<file path="src/rtl/btn_ctrl_pkg.sv">
`default_nettype none
// ============================================================================
// btn_ctrl_pkg : shared arbiter state encoding, id width helper, defaults
// Revision     : 1.0
// ============================================================================
package btn_ctrl_pkg;

    typedef enum logic [0:0] {
        ST_IDLE  = 1'b0,
        ST_OFFER = 1'b1
    } arb_state_e;

    localparam int DEFAULT_TICK_DIV  = 50000;
    localparam int DEFAULT_SHIFT_LEN = 8;

    function automatic int id_width(input int n);
        return (n > 2) ? $clog2(n) : 1;
    endfunction

endpackage
`default_nettype wire

</file>
<file path="src/rtl/btn_sampler.sv">
`default_nettype none
// ============================================================================
// btn_sampler : per-button debounce shift register, debounced level, press edge
// Revision    : 1.0
// ============================================================================
module btn_sampler
    import btn_ctrl_pkg::*;
#(
    parameter int SHIFT_LEN = DEFAULT_SHIFT_LEN
) (
    input  logic clock,
    input  logic reset,
    input  logic tick_i,
    input  logic btn_i,
    output logic level_o,
    output logic press_o
);

    logic [SHIFT_LEN-1:0] shift_q, shift_d;
    logic                 level_q, level_d;
    logic                 level_prev_q;
    logic                 armed_q, armed_d;

    // Presses only count once a settled release has been seen, so a button
    // held through reset cannot produce an event when its level first falls.
    always_comb begin
        shift_d = shift_q;
        level_d = level_q;
        armed_d = armed_q;
        if (tick_i) begin
            shift_d = {shift_q[SHIFT_LEN-2:0], btn_i};
            if (&shift_d) begin
                level_d = 1'b1;
                armed_d = 1'b1;
            end else if (~|shift_d) begin
                level_d = 1'b0;
            end
        end
    end

    always_ff @(posedge clock) begin
        if (!reset) begin
            shift_q      <= '1;
            level_q      <= 1'b1;
            level_prev_q <= 1'b1;
            armed_q      <= 1'b0;
        end else begin
            shift_q      <= shift_d;
            level_q      <= level_d;
            level_prev_q <= level_q;
            armed_q      <= armed_d;
        end
    end

    assign level_o = level_q;
    assign press_o = armed_q & level_prev_q & ~level_q;

endmodule
`default_nettype wire

</file>
<file path="src/rtl/btn_event_arbiter.sv">
`default_nettype none
// ============================================================================
// btn_event_arbiter : debounced button presses -> round-robin event stream
// Revision          : 1.0
// ============================================================================
module btn_event_arbiter
    import btn_ctrl_pkg::*;
#(
    parameter  int N_BTN     = 4,
    parameter  int TICK_DIV  = DEFAULT_TICK_DIV,
    parameter  int SHIFT_LEN = DEFAULT_SHIFT_LEN,
    localparam int ID_W      = id_width(N_BTN)
) (
    input  logic             clock,
    input  logic             reset,
    input  logic [N_BTN-1:0] btn,
    input  logic             drop_clr,
    input  logic             evt_ready,
    output logic             evt_valid,
    output logic [ID_W-1:0]  evt_id,
    output logic [N_BTN-1:0] btn_state,
    output logic [N_BTN-1:0] dropped
);

    localparam logic [31:0] TICK_LAST = 32'(TICK_DIV - 1);

    logic [31:0]      presc_q;
    logic             tick;
    logic [N_BTN-1:0] press;
    logic [N_BTN-1:0] pending_q, pending_d;
    logic [N_BTN-1:0] dropped_q, dropped_d;
    logic [N_BTN-1:0] grant_clr;
    arb_state_e       state_q, state_d;
    logic [ID_W-1:0]  evt_id_q, evt_id_d;
    logic [ID_W-1:0]  last_grant_q, last_grant_d;
    logic [ID_W-1:0]  scan_idx;
    logic [ID_W-1:0]  pick;
    logic             pick_found;
    logic             accept;

    assign tick = (presc_q == TICK_LAST);

    always_ff @(posedge clock) begin
        if (!reset) begin
            presc_q <= '0;
        end else begin
            presc_q <= tick ? '0 : presc_q + 32'd1;
        end
    end

    for (genvar i = 0; i < N_BTN; i++) begin : g_btn
        btn_sampler #(
            .SHIFT_LEN (SHIFT_LEN)
        ) u_sampler (
            .clock   (clock),
            .reset   (reset),
            .tick_i  (tick),
            .btn_i   (btn[i]),
            .level_o (btn_state[i]),
            .press_o (press[i])
        );
    end

    // Round-robin scan starting just after the most recent grant.
    always_comb begin
        pick       = '0;
        pick_found = 1'b0;
        scan_idx   = '0;
        for (int k = 1; k <= N_BTN; k++) begin
            scan_idx = ID_W'((int'(last_grant_q) + k) % N_BTN);
            if (!pick_found && pending_q[scan_idx]) begin
                pick       = scan_idx;
                pick_found = 1'b1;
            end
        end
    end

    always_comb begin
        state_d      = state_q;
        evt_id_d     = evt_id_q;
        last_grant_d = last_grant_q;
        accept       = 1'b0;
        case (state_q)
            ST_IDLE: begin
                if (pick_found) begin
                    evt_id_d = pick;
                    state_d  = ST_OFFER;
                end
            end
            ST_OFFER: begin
                if (evt_ready) begin
                    accept       = 1'b1;
                    last_grant_d = evt_id_q;
                    state_d      = ST_IDLE;
                end
            end
            default: state_d = ST_IDLE;
        endcase
    end

    // A press coinciding with the grant clear re-arms the bit instead of dropping.
    always_comb begin
        grant_clr = accept ? (N_BTN'(1) << evt_id_q) : '0;
        pending_d = press | (pending_q & ~grant_clr);
        dropped_d = (dropped_q & ~{N_BTN{drop_clr}}) | (press & pending_q & ~grant_clr);
    end

    always_ff @(posedge clock) begin
        if (!reset) begin
            state_q      <= ST_IDLE;
            evt_id_q     <= '0;
            last_grant_q <= ID_W'(N_BTN - 1);
            pending_q    <= '0;
            dropped_q    <= '0;
        end else begin
            state_q      <= state_d;
            evt_id_q     <= evt_id_d;
            last_grant_q <= last_grant_d;
            pending_q    <= pending_d;
            dropped_q    <= dropped_d;
        end
    end

    assign evt_valid = (state_q == ST_OFFER);
    assign evt_id    = evt_id_q;
    assign dropped   = dropped_q;

endmodule
`default_nettype wire
</file>
<file path="config.mk">
export PLATFORM = asap7
export DESIGN_NAME = btn_event_arbiter
export DESIGN_NICKNAME = d
export VERILOG_FILES = /design/src/rtl/btn_ctrl_pkg.sv /design/src/rtl/btn_sampler.sv /design/src/rtl/btn_event_arbiter.sv
export SDC_FILE = /design/constraint.sdc
export NUM_CORES = 1
export LEC_CHECK = 0
export ABC_AREA = 1
export ABC_CLOCK_PERIOD_IN_PS = 517
export BUFFER_PORTS_ARGS = -buffer_cell BUFx2_ASAP7_75t_R
export CAP_MARGIN = 25
export CORE_ASPECT_RATIO = 0.5
export CORE_UTILIZATION = 55
export CORNER = BC
export DETAILED_ROUTE_END_ITERATION = 10
export PLACE_DENSITY = 0.81
export SYNTH_ARGS = -nofsm -noshare
export SYNTH_HDL_FRONTEND = slang
export SYNTH_SLANG_ARGS = --single-unit
</file>
<file path="constraint.sdc">
# times in ps, capacitances in fF
create_clock -name clock -period 517 [get_ports clock]
set_input_delay 25.85 -clock clock [delete_from_list [all_inputs] [get_ports clock]]
set_output_delay 25.85 -clock clock [all_outputs]
set_load 2 [all_outputs]
</file>
==> results of run 1 <==
==> flip-flops by register name (all words and copies together) (netlist names) <==
| signal | cells |
|---|---|
| dropped | 4 |
| evt_id | 2 |
| evt_valid | 1 |
| g_btn.u_sampler.armed_q | 4 |
| g_btn.u_sampler.level_o | 4 |
| g_btn.u_sampler.level_prev_q | 4 |
| g_btn.u_sampler.shift_q | 28 |
| last_grant_q | 2 |
| pending_q | 4 |
| presc_q | 32 |
==> power by group <==
part / switching, uW / total [uW] / internal (uW) / leakage [uW]
combinational: 46.5 / 75.5 / 28.9 / 0.0320
clock: 103 / 182 / 78.7 / 0.00171
sequential: 8.26 / 264 / 256 / 0.0124
==> kinds of logic after synthesis <==
family                    synth area share, %
AOI/OAI and AO/OA                        14.3
DFF                                      34.4
xor gates and xnor gates                 3.33
and+or+nand+nor                          39.7
buffers and inverters                    8.25
==> routing by layer <==
layer	track usage [%]	vias up	share of wire (%)
M1	-	1865	-
M2	18.6	2402	43
M3	14.4	163	47
M4	2.75	18	8.3
M5	1.27	0	1.3
M6	0	0	0
M7	0	-	0
==> Yosys cell counts, drive strengths merged <==
cell type | count | share of area (%)
DFFHQN | 85 | 34
BUF | 25 | 3.2
NAND3 | 26 | 6.0
OR4 | 12 | 1.7
OAI21 | 36 | 5.8
AND2 | 14 | 1.7
AND3 | 7 | 0.85
AND4 | 26 | 3.7
XNOR2 | 3 | 0.67
NAND2 | 90 | 11
NOR2 | 92 | 12
XOR2 | 12 | 2.7
AOI211 | 1 | 0.24
OR2 | 2 | 0.24
AO21 | 13 | 1.6
NOR3 | 6 | 1.5
OA21 | 5 | 0.71
OR3 | 4 | 0.49
INV | 82 | 5.0
AOI21 | 37 | 6.0
==> worst max-delay path, delay by kind of cell, from the launching register on <==
family,cells,cell delay [ps]
compound gates,1,24
flops,1,57
simple gates,6,217
==> cell type report <==
cell class,count,area share (%)
Sequential cell,85,32.4
Timing Repair Buffer,26,2.77
Tap cell,58,2.21
Clock buffer,10,1.77
Clock inverter,6,1.93
Inverter,82,4.73
Multi-Input combinational cell,386,54.2
==> what timing repair did <==
item | in CTS | in global routing
setup buffers | 0 | 0
endpoints found under the hold margin | 8 | 0
hold buffers | 5 | 0
==> through the flow <==
step           instances  cell area (um^2)
2_1_floorplan        578              72.1
3_3_place_gp         630              72.9
3_5_place_dp         632              73.2
4_1_cts              653              76.4
5_1_grt              653              76.4
6_report             653              76.4
==> worst min path at each step <==
stage	end	slack [ps]	depth (start not counted)
CTS	g_btn[0].u_sampler.shift_q[0]	0.9	4
global route	g_btn[2].u_sampler.shift_q[0]	0.3	4
detailed placement	g_btn[2].u_sampler.level_prev_q	34	1
finish	g_btn[1].u_sampler.shift_q[0]	2	4
global placement	g_btn[2].u_sampler.level_prev_q	34	1
floorplan	g_btn[1].u_sampler.shift_q[0]	29	2
==> flow_summary.yaml, run 1 <==
outcome:
  status: "finished, final reports clean"
clock_network:
  numCtsBuffers: 9
  clk_latency_ps: 50
  htreeDepth: 3
  path_clk_slew_ps: 23
  clkSinkCount: 85
  cts_resized: 0
  root_buffer: "BUFx4"
  cts.path.max_buffers: 2
  cts_tree: "built"
route:
  wl_um: 1080
  drcViolationCount: 0
  wl_m3_um: 507
  viasPerCell: 6.81
  vias: 4448
  drt-m2-wl_um: 463
  firstDrtPassIters: 5
  final_antenna_net_count: 0
  drt-initial-drc-count: 125
  wl_m4_um: 89
  wl_per_cell_um: 1.65
sta:
  hold_viol: 0
  rsz0062_at_grt: "false"
  worstMarginPinSlew_ps: 180
  fin_ws_ps: 193
  max_freq_mhz: 3090
  setup_violations: 0
  finalSetupTns_ps: 0
  final_max_slew_viol_count: 0
  holdWs_ps: 1.72
  clock_skew_ps: 3.91
  min_period_ps: 324
  relSlewSlack_pct: 43.6
  finalCritPeriodShare_pct: 62.6
critical_path:
  cp_max_fo: 42
  required_ps: 554
  reg2reg_depth: 7
  timing.rr.end: "presc_q[29]"
  crit_path_start: "presc_q[17]"
  crit_path_start_kind: "flip-flop"
  crit_chain: "NAND2x1 -> NOR2x1 -> NAND2x1 -> NOR2x1 -> NAND3x2 -> NAND2x2 -> AOI21x1"
  rrSetupSlack_ps: 193
  critPathMaxStageDelay_ps: 84
  slowest_stage: "NAND2x2"
  rr_startpoint: "presc_q[17]"
  crit_type: "flip-flop to flip-flop"
  crit_arrival_ps: 361
  endpoint_kind: "flip-flop"
  endpoint: "presc_q[29]"
final_layout:
  areaGrowthSynthToFinish_pct: 5.96
  fill_cells: 674
  final_common_cell: "NAND2x1"
  fin_nets: 598
  register_area_um2: 24.8
  postLayoutCoreUtil_pct: 60.5
  multiInputGateArea_um2: 41.4
  final_cell_mix: "NAND2x1 (87), DFFHQNx1 (85), INVx1 (80)"
  layout-drive-gt1-share_pct: 17.0
  num_antenna_cells: 0
power_and_ir_drop:
  finalPower_uw: 522
  pwr_density_cell_mw_per_mm2: 6820
  p_leak_uw: 0.0461
  ir_drop_mv: 3.82
synth:
  ys_ff_latch: 85
  syn_nets: 586
  synth_cell_types: 28
  syn-cell-area_um2: 72.1
  yosys_warnings: 1
  avgSynthCellArea_um2: 0.125
  synthCells: 578
  synth-seq-area-share_pct: 34.4
die:
  core_area_um2: 126
  die_h_um: 10.1
  core.rowCount: 29
  initial_core_util_pct: 57.1
  num_io_pins: 19
  die_x_um: 18.2
  dieArea_um2: 184
place:
  port_buffers: 18
  dp_slack_ps: 201
  dpl.hpwl_um: 806
  gp_congestion: 0.571
global_route:
  grt_first_pass_wirelength_um: 1820
  grt_max_degree: 43
  grt_pass1_vias: 4118
  grt_usage_pct: 7.59
  grt_overflow: 0
worst_hold_path:
  hp-class: "input port to flip-flop"
  min_from: "btn[1]"
flow_run:
  drv_cap: 0
Note: power is estimated with default switching activity, not from simulation.
==> run 2, diff against run 1 <==
--- a/config.mk
+++ b/config.mk
@@ -5,8 +5,8 @@
 export SDC_FILE = /design/constraint.sdc
 export NUM_CORES = 1
 export LEC_CHECK = 0
-export ABC_AREA = 1
-export ABC_CLOCK_PERIOD_IN_PS = 517
+export ABC_AREA = 0
+export ABC_CLOCK_PERIOD_IN_PS = 330
 export BUFFER_PORTS_ARGS = -buffer_cell BUFx2_ASAP7_75t_R
 export CAP_MARGIN = 25
 export CORE_ASPECT_RATIO = 0.5
==> constraint.sdc (replaced) <==
# times in ps, capacitances in fF
create_clock -name clock -period 330 [get_ports clock]
set_input_delay 16.5 -clock clock [delete_from_list [all_inputs] [get_ports clock]]
set_output_delay 16.5 -clock clock [all_outputs]
set_load 2 [all_outputs]
==> run 2 against run 1 <==
  * Worst setup slack got worse by 130 ps
  * Worst hold slack improved by 5.9 ps
  * Global-route usage decreased by 0.51 points
  * Combinational power decreased by 74%
  * Maximum frequency increased by 20%
  * Final area decreased by 19%
  * Utilization increased by 0.63 points
  * Non-clock buffer count increased by 4
==> flow_summary.yaml, run 2 <==
outcome:
  status: "finished, final reports clean"
synth:
  synthTopCellsByCount: "DFFHQNx1 (85), NAND2x1 (76), INVx1 (31)"
  synthCells: 439
  syn-cell-area_um2: 58.3
  syn_nets: 447
  synth_flop_cell: "DFFHQNx1"
  synth_area_leaders: "DFFHQNx1 (43%), NAND2x1 (11%), AO21x2 (4.6%), AND3x1 (4.1%), OR4x1 (3.5%)"
  synth_cell_types: 33
  netlist.area_leader.share_pct: 42.5
  synth.largest_area_cell: "DFFHQNx1"
  avgSynthCellArea_um2: 0.133
  ys_ff_latch: 85
  yosysMostFrequentCell: "DFFHQNx1"
  async_flop_share_pct: 0
  yosys_warnings: 1
  synth-seq-area-share_pct: 42.5
sta:
  clock_skew_ps: 4.17
  fin_ws_ps: 60.5
  finalSetupTns_ps: 0
  relSlewSlack_pct: 63.7
  hold_viol: 0
  max_freq_mhz: 3710
  setup_violations: 0
  holdWs_ps: 7.61
  worstMarginPinSlew_ps: 116
  min_period_ps: 269
  finalCritPeriodShare_pct: 81.7
  final_max_slew_viol_count: 0
  rsz0062_at_grt: "false"
final_layout:
  largest_reg_flops: 32
  fin_nets: 463
  fill_cells: 506
  num_antenna_cells: 0
  multiInputGateArea_um2: 29.6
  areaGrowthSynthToFinish_pct: 6.85
  largest-register: "presc_q"
  final_cell_mix: "DFFHQNx1 (85), NAND2x1 (76), INVx1 (31)"
  register_area_um2: 24.8
  final_common_cell: "DFFHQNx1"
  layout-drive-gt1-share_pct: 28.7
  reg.largest.list: "presc_q x32, g_btn.u_sampler.shift_q x28"
clock_network:
  clkSinkCount: 85
  clk_latency_ps: 49
  path_clk_slew_ps: 22
  cts.path.max_buffers: 2
  htreeDepth: 3
  cts_tree: "built"
  numCtsBuffers: 9
  root_buffer: "BUFx4"
  post-cts-setup-buffers: 0
route:
  final_antenna_net_count: 0
  viasPerCell: 7.44
  firstDrtPassIters: 3
  wl_per_cell_um: 1.70
  wl_um: 868
  vias: 3811
  drcViolationCount: 0
  drt-initial-drc-count: 124
die:
  die_x_um: 16.6
  num_io_pins: 19
  dieArea_um2: 154
  die_h_um: 9.28
  core.rowCount: 26
  core_area_um2: 102
  initial_core_util_pct: 57.2
power_and_ir_drop:
  pwr_density_cell_mw_per_mm2: 12000
  p_leak_uw: 0.0413
  ir_drop_mv: 4.54
worst_hold_path:
  hp-class: "input port to flip-flop"
place:
  dp_slack_ps: 58.3
  port_buffers: 18
  dpl.hpwl_um: 577
  gp_congestion: 0.546
critical_path:
  endpoint_kind: "flip-flop"
  cp_max_fo: 45
  crit_type: "flip-flop to flip-flop"
  crit_path_start_kind: "flip-flop"
  required_ps: 377
  crit_arrival_ps: 316
global_route:
  grt_max_degree: 46
  grt_usage_pct: 7.07
  grt_overflow: 0
  grt_pass1_vias: 3502
  grt_first_pass_wirelength_um: 1460
flow_run:
  drv_cap: 0
run 2: cell types whose count changed after synthesis, sizes merged, moves of 13 or more:
| cell | previous run | this run |
|---|---|---|
| OAI21 | 36 | 9 |
| NOR2 | 92 | 12 |
| AOI21 | 37 | 4 |
| OR2 | 2 | 16 |
| AO21 | 13 | 40 |
| INV | 82 | 31 |
| NAND3 | 26 | 0 |
| AND3 | 7 | 28 |
| AND4 | 26 | 13 |
run 2: repair_timing:
| item | CTS | global route |
|---|---|---|
| gates resized for setup | 0 | 0 |
| hold buffers | 8 | 1 |
| endpoints found under the hold margin | 15 | 1 |
run 2: metrics by stage:
step	power (uW)	utilization (%)	instance area, um^2	cells
global placement	421	57.7	58.9	487
global route	762	61.1	62.3	512
finish	748	61.1	62.3	512
detailed placement	421	57.7	58.9	487
floorplan	418	-	58.3	439
CTS	750	61.0	62.2	511
run 2: layer usage:
layer	GRT usage [%]	routed length, um	up-vias
M1	-	-	1551
M2	16.4	376	2065
M3	13.5	406	169
M4	2.59	64	24
M5	1.93	20	2
M6	0	0	0
M7	0	0	-
run 2: cells by family (layout without fill, tap and decap cells):
group / after synthesis / in the layout / synth area share [%]
buffers and inverters: 56 / 77 / 6.65
DFF: 85 / 85 / 42.5
AOI/OAI and AO/OA: 81 / 81 / 14.9
and+or+nand+nor: 210 / 210 / 34.0
xor gates and xnor gates: 7 / 7 / 1.93
run 2: cell type report:
cell class | count | area share, %
timing repair buffer | 30 | 3.58
inverter | 31 | 2.18
tap | 52 | 2.43
multi-input combinational | 298 | 47.6
sequential | 85 | 39.8
clock buffer | 13 | 3.63
clock inverter | 3 | 0.819
run 2: critical path, cell delays in order, from the launching register on:
cell	delay, ps
DFFHQNx1	51
OR4x1	47
OR4x1	31
OR4x1	27
BUFx3	41
OA211x2	52
OA21x2	13
run 2: power breakdown:
group / internal [uW] / total (uW) / switching [uW] / leakage, uW
Clock: 194 / 341 / 147 / 0.00230
Sequential: 386 / 388 / 1.55 / 0.0124
Combinational: 7.82 / 19.6 / 11.7 / 0.0265
run 2: path summary, 6_finish.rpt:
path                              startpoint                               to  slack [ps]  cells after the start
setup reg to reg                  presc_q[0]                      presc_q[28]          61                      6
hold reg to reg   g_btn[1].u_sampler.level_o  g_btn[1].u_sampler.level_prev_q          36                      1
setup / recovery                  presc_q[0]                      presc_q[28]          61                      6
hold / removal                        btn[2]    g_btn[2].u_sampler.shift_q[0]           8                      4
==> run 3, diff against run 2 <==
--- a/config.mk
+++ b/config.mk
@@ -5,15 +5,15 @@
 export SDC_FILE = /design/constraint.sdc
 export NUM_CORES = 1
 export LEC_CHECK = 0
-export ABC_AREA = 0
-export ABC_CLOCK_PERIOD_IN_PS = 330
+export ABC_AREA = 1
+export ABC_CLOCK_PERIOD_IN_PS = 243
 export BUFFER_PORTS_ARGS = -buffer_cell BUFx2_ASAP7_75t_R
 export CAP_MARGIN = 25
 export CORE_ASPECT_RATIO = 0.5
 export CORE_UTILIZATION = 55
 export CORNER = BC
 export DETAILED_ROUTE_END_ITERATION = 10
-export PLACE_DENSITY = 0.81
+export PLACE_DENSITY = 0.84
 export SYNTH_ARGS = -nofsm -noshare
 export SYNTH_HDL_FRONTEND = slang
 export SYNTH_SLANG_ARGS = --single-unit
==> constraint.sdc (replaced) <==
# times in ps, capacitances in fF
create_clock -name clock -period 243 [get_ports clock]
set_input_delay 12.15 -clock clock [delete_from_list [all_inputs] [get_ports clock]]
set_output_delay 12.15 -clock clock [all_outputs]
set_load 2 [all_outputs]
==> run 3 against run 2 <==
  * Cell count increased by 32%
  * Via count increased by 21%
  * Worst setup slack got worse by 40 ps
  * First-iteration DRC count increased by 16%
  * Critical path depth increased by 4
  * Power increased by 50%
  * Count of clock-buffer cells in the layout decreased by 3
  * Sequential cell count unchanged
  * Critical endpoint is now g_btn[1].u_sampler.shift_q[0]
  * Register-to-register slack got worse by 40 ps
  * Wire length increased by 32%
==> flow_summary.yaml, run 3 (same netlist as run 1, synthesis figures left out) <==
clock_network:
  clkSinkCount: 85
  htreeDepth: 3
  cts.path.max_buffers: 2
  post-cts-setup-buffers: 0
  root_buffer: "BUFx4"
  path_clk_slew_ps: 25
  cts_tree: "built"
  clk_latency_ps: 51
  numCtsBuffers: 9
  cts_resized: 0
sta:
  hold_viol: 0
  fin_ws_ps: 20.8
  max_freq_mhz: 4500
  finalCritPeriodShare_pct: 91.5
  worstMarginPinSlew_ps: 84.3
  clock_skew_ps: 4.60
  final_max_slew_viol_count: 0
  setup_violations: 0
  finalSetupTns_ps: 0
  rsz0062_at_grt: "false"
  min_period_ps: 222
  relSlewSlack_pct: 73.6
global_route:
  grt_pass1_vias: 4488
  grt_max_degree: 29
  grt_first_pass_wirelength_um: 1970
  grt_overflow: 0
  grt_usage_pct: 8.28
outcome:
  status: "finished, final reports clean"
critical_path:
  required_ps: 294
  cp_max_fo: 16
  reg2reg_depth: 10
  crit_path_start_kind: "flip-flop"
  endpoint_kind: "flip-flop"
  crit_arrival_ps: 273
  crit_type: "flip-flop to flip-flop"
die:
  initial_core_util_pct: 57.1
  die_h_um: 10.1
  die_x_um: 18.2
  num_io_pins: 19
  dieArea_um2: 184
  core.rowCount: 29
  core_area_um2: 126
route:
  final_antenna_net_count: 0
  wl_per_cell_um: 1.70
  firstDrtPassIters: 4
  vias: 4605
  drt-initial-drc-count: 144
  wl_um: 1150
  drt-m2-wl_um: 460
  viasPerCell: 6.82
  wl_m3_um: 592
  drcViolationCount: 0
  wl_m4_um: 82
power_and_ir_drop:
  power_frac_seq_pct: 49.7
  combPwrFrac_pct: 15.0
  finalPower_uw: 1130
  ir_drop_mv: 7.38
  switchingPower_uw: 345
  clkPwrFrac_pct: 35.3
  p_leak_uw: 0.0482
  switching_share_pct: 30.7
  p_int_uw: 780
  pwr_density_cell_mw_per_mm2: 14400
place:
  dp_cells: 640
  gp_congestion: 0.545
  dpl.hpwl_um: 857
  port_buffers: 18
  dp_slack_ps: 33.5
worst_hold_path:
  hp-class: "input port to flip-flop"
  hold_depth: 3
final_layout:
  fin_nets: 620
  fill_cells: 658
  areaGrowthSynthToFinish_pct: 8.55
  reg.largest.list: "presc_q x32, g_btn.u_sampler.shift_q x28"
  final_cell_count_no_fill: 675
  final_cell_mix: "NAND2x1 (87), DFFHQNx1 (85), INVx1 (80)"
  num_antenna_cells: 0
  final_common_cell: "NAND2x1"
  layout-drive-gt1-share_pct: 19.9
  largest-register: "presc_q"
  largest_reg_flops: 32
flow_run:
  drv_cap: 0
## run 3: worst max-delay path, stage by stage (launching register included)
cell	delay (ps)
DFFHQNx1	58
NAND2x1	19
NOR2x1	10
NAND2x1	12
NOR2x1	18
NAND2x1	17
NOR2x2	31
NAND2x1	16
BUFx2	16
NAND3x1	6
BUFx2	15
## run 3: power by group through the flow
stage / combinational (uW) / sequential, uW / clock (uW)
global route: 178 / 560 / 414
finish: 169 / 559 / 397
CTS: 169 / 559 / 398
global placement: 163 / 581 / 0
floorplan: 142 / 579 / 0
detailed placement: 164 / 581 / 0
## run 3: layout make-up
class                      count  area (um^2)  share of cell area [%]
clock inverter                 6         1.56                    1.99
multi-input combinational    386         41.4                    52.9
timing repair buffer          48         3.89                    4.97
clock buffer                  10         1.36                    1.73
sequential                    85         24.8                    31.7
tap                           58         1.69                    2.16
inverter                      82         3.62                    4.62
## run 3: stage by stage
stage	instance area [um^2]	hold slack [ps]	util (%)
global route	78.3	1.20	61.9
global placement	74.0	30.1	58.5
floorplan	72.1	15.3	-
CTS	78.2	0.0507	61.8
detailed placement	74.0	30.6	58.5
finish	78.3	3.14	61.9
## run 3: layer usage
layer	vias to the layer above	track usage (%)	share of wire, %
M1	1908	-	-
M6	0	0	0
M2	2513	18.4	40
M3	165	17.4	51
M5	0	1.67	1.3
M7	-	0	0
M4	19	2.58	7.1
## run 3: repair_timing
item	4_1_cts	5_1_grt
hold buffers	17	2
endpoints found under the hold margin	22	2
endpoints found under the setup margin	0	0
## run 3: final timing paths
path | startpoint | to | slack [ps]
worst max register to register | presc_q[17] | g_btn[1].u_sampler.shift_q[0] | 21
worst max-delay path | presc_q[17] | g_btn[1].u_sampler.shift_q[0] | 21
worst min register to register | g_btn[3].u_sampler.level_o | g_btn[3].u_sampler.level_prev_q | 32
worst min-delay path | reset | g_btn[0].u_sampler.shift_q[4] | 3
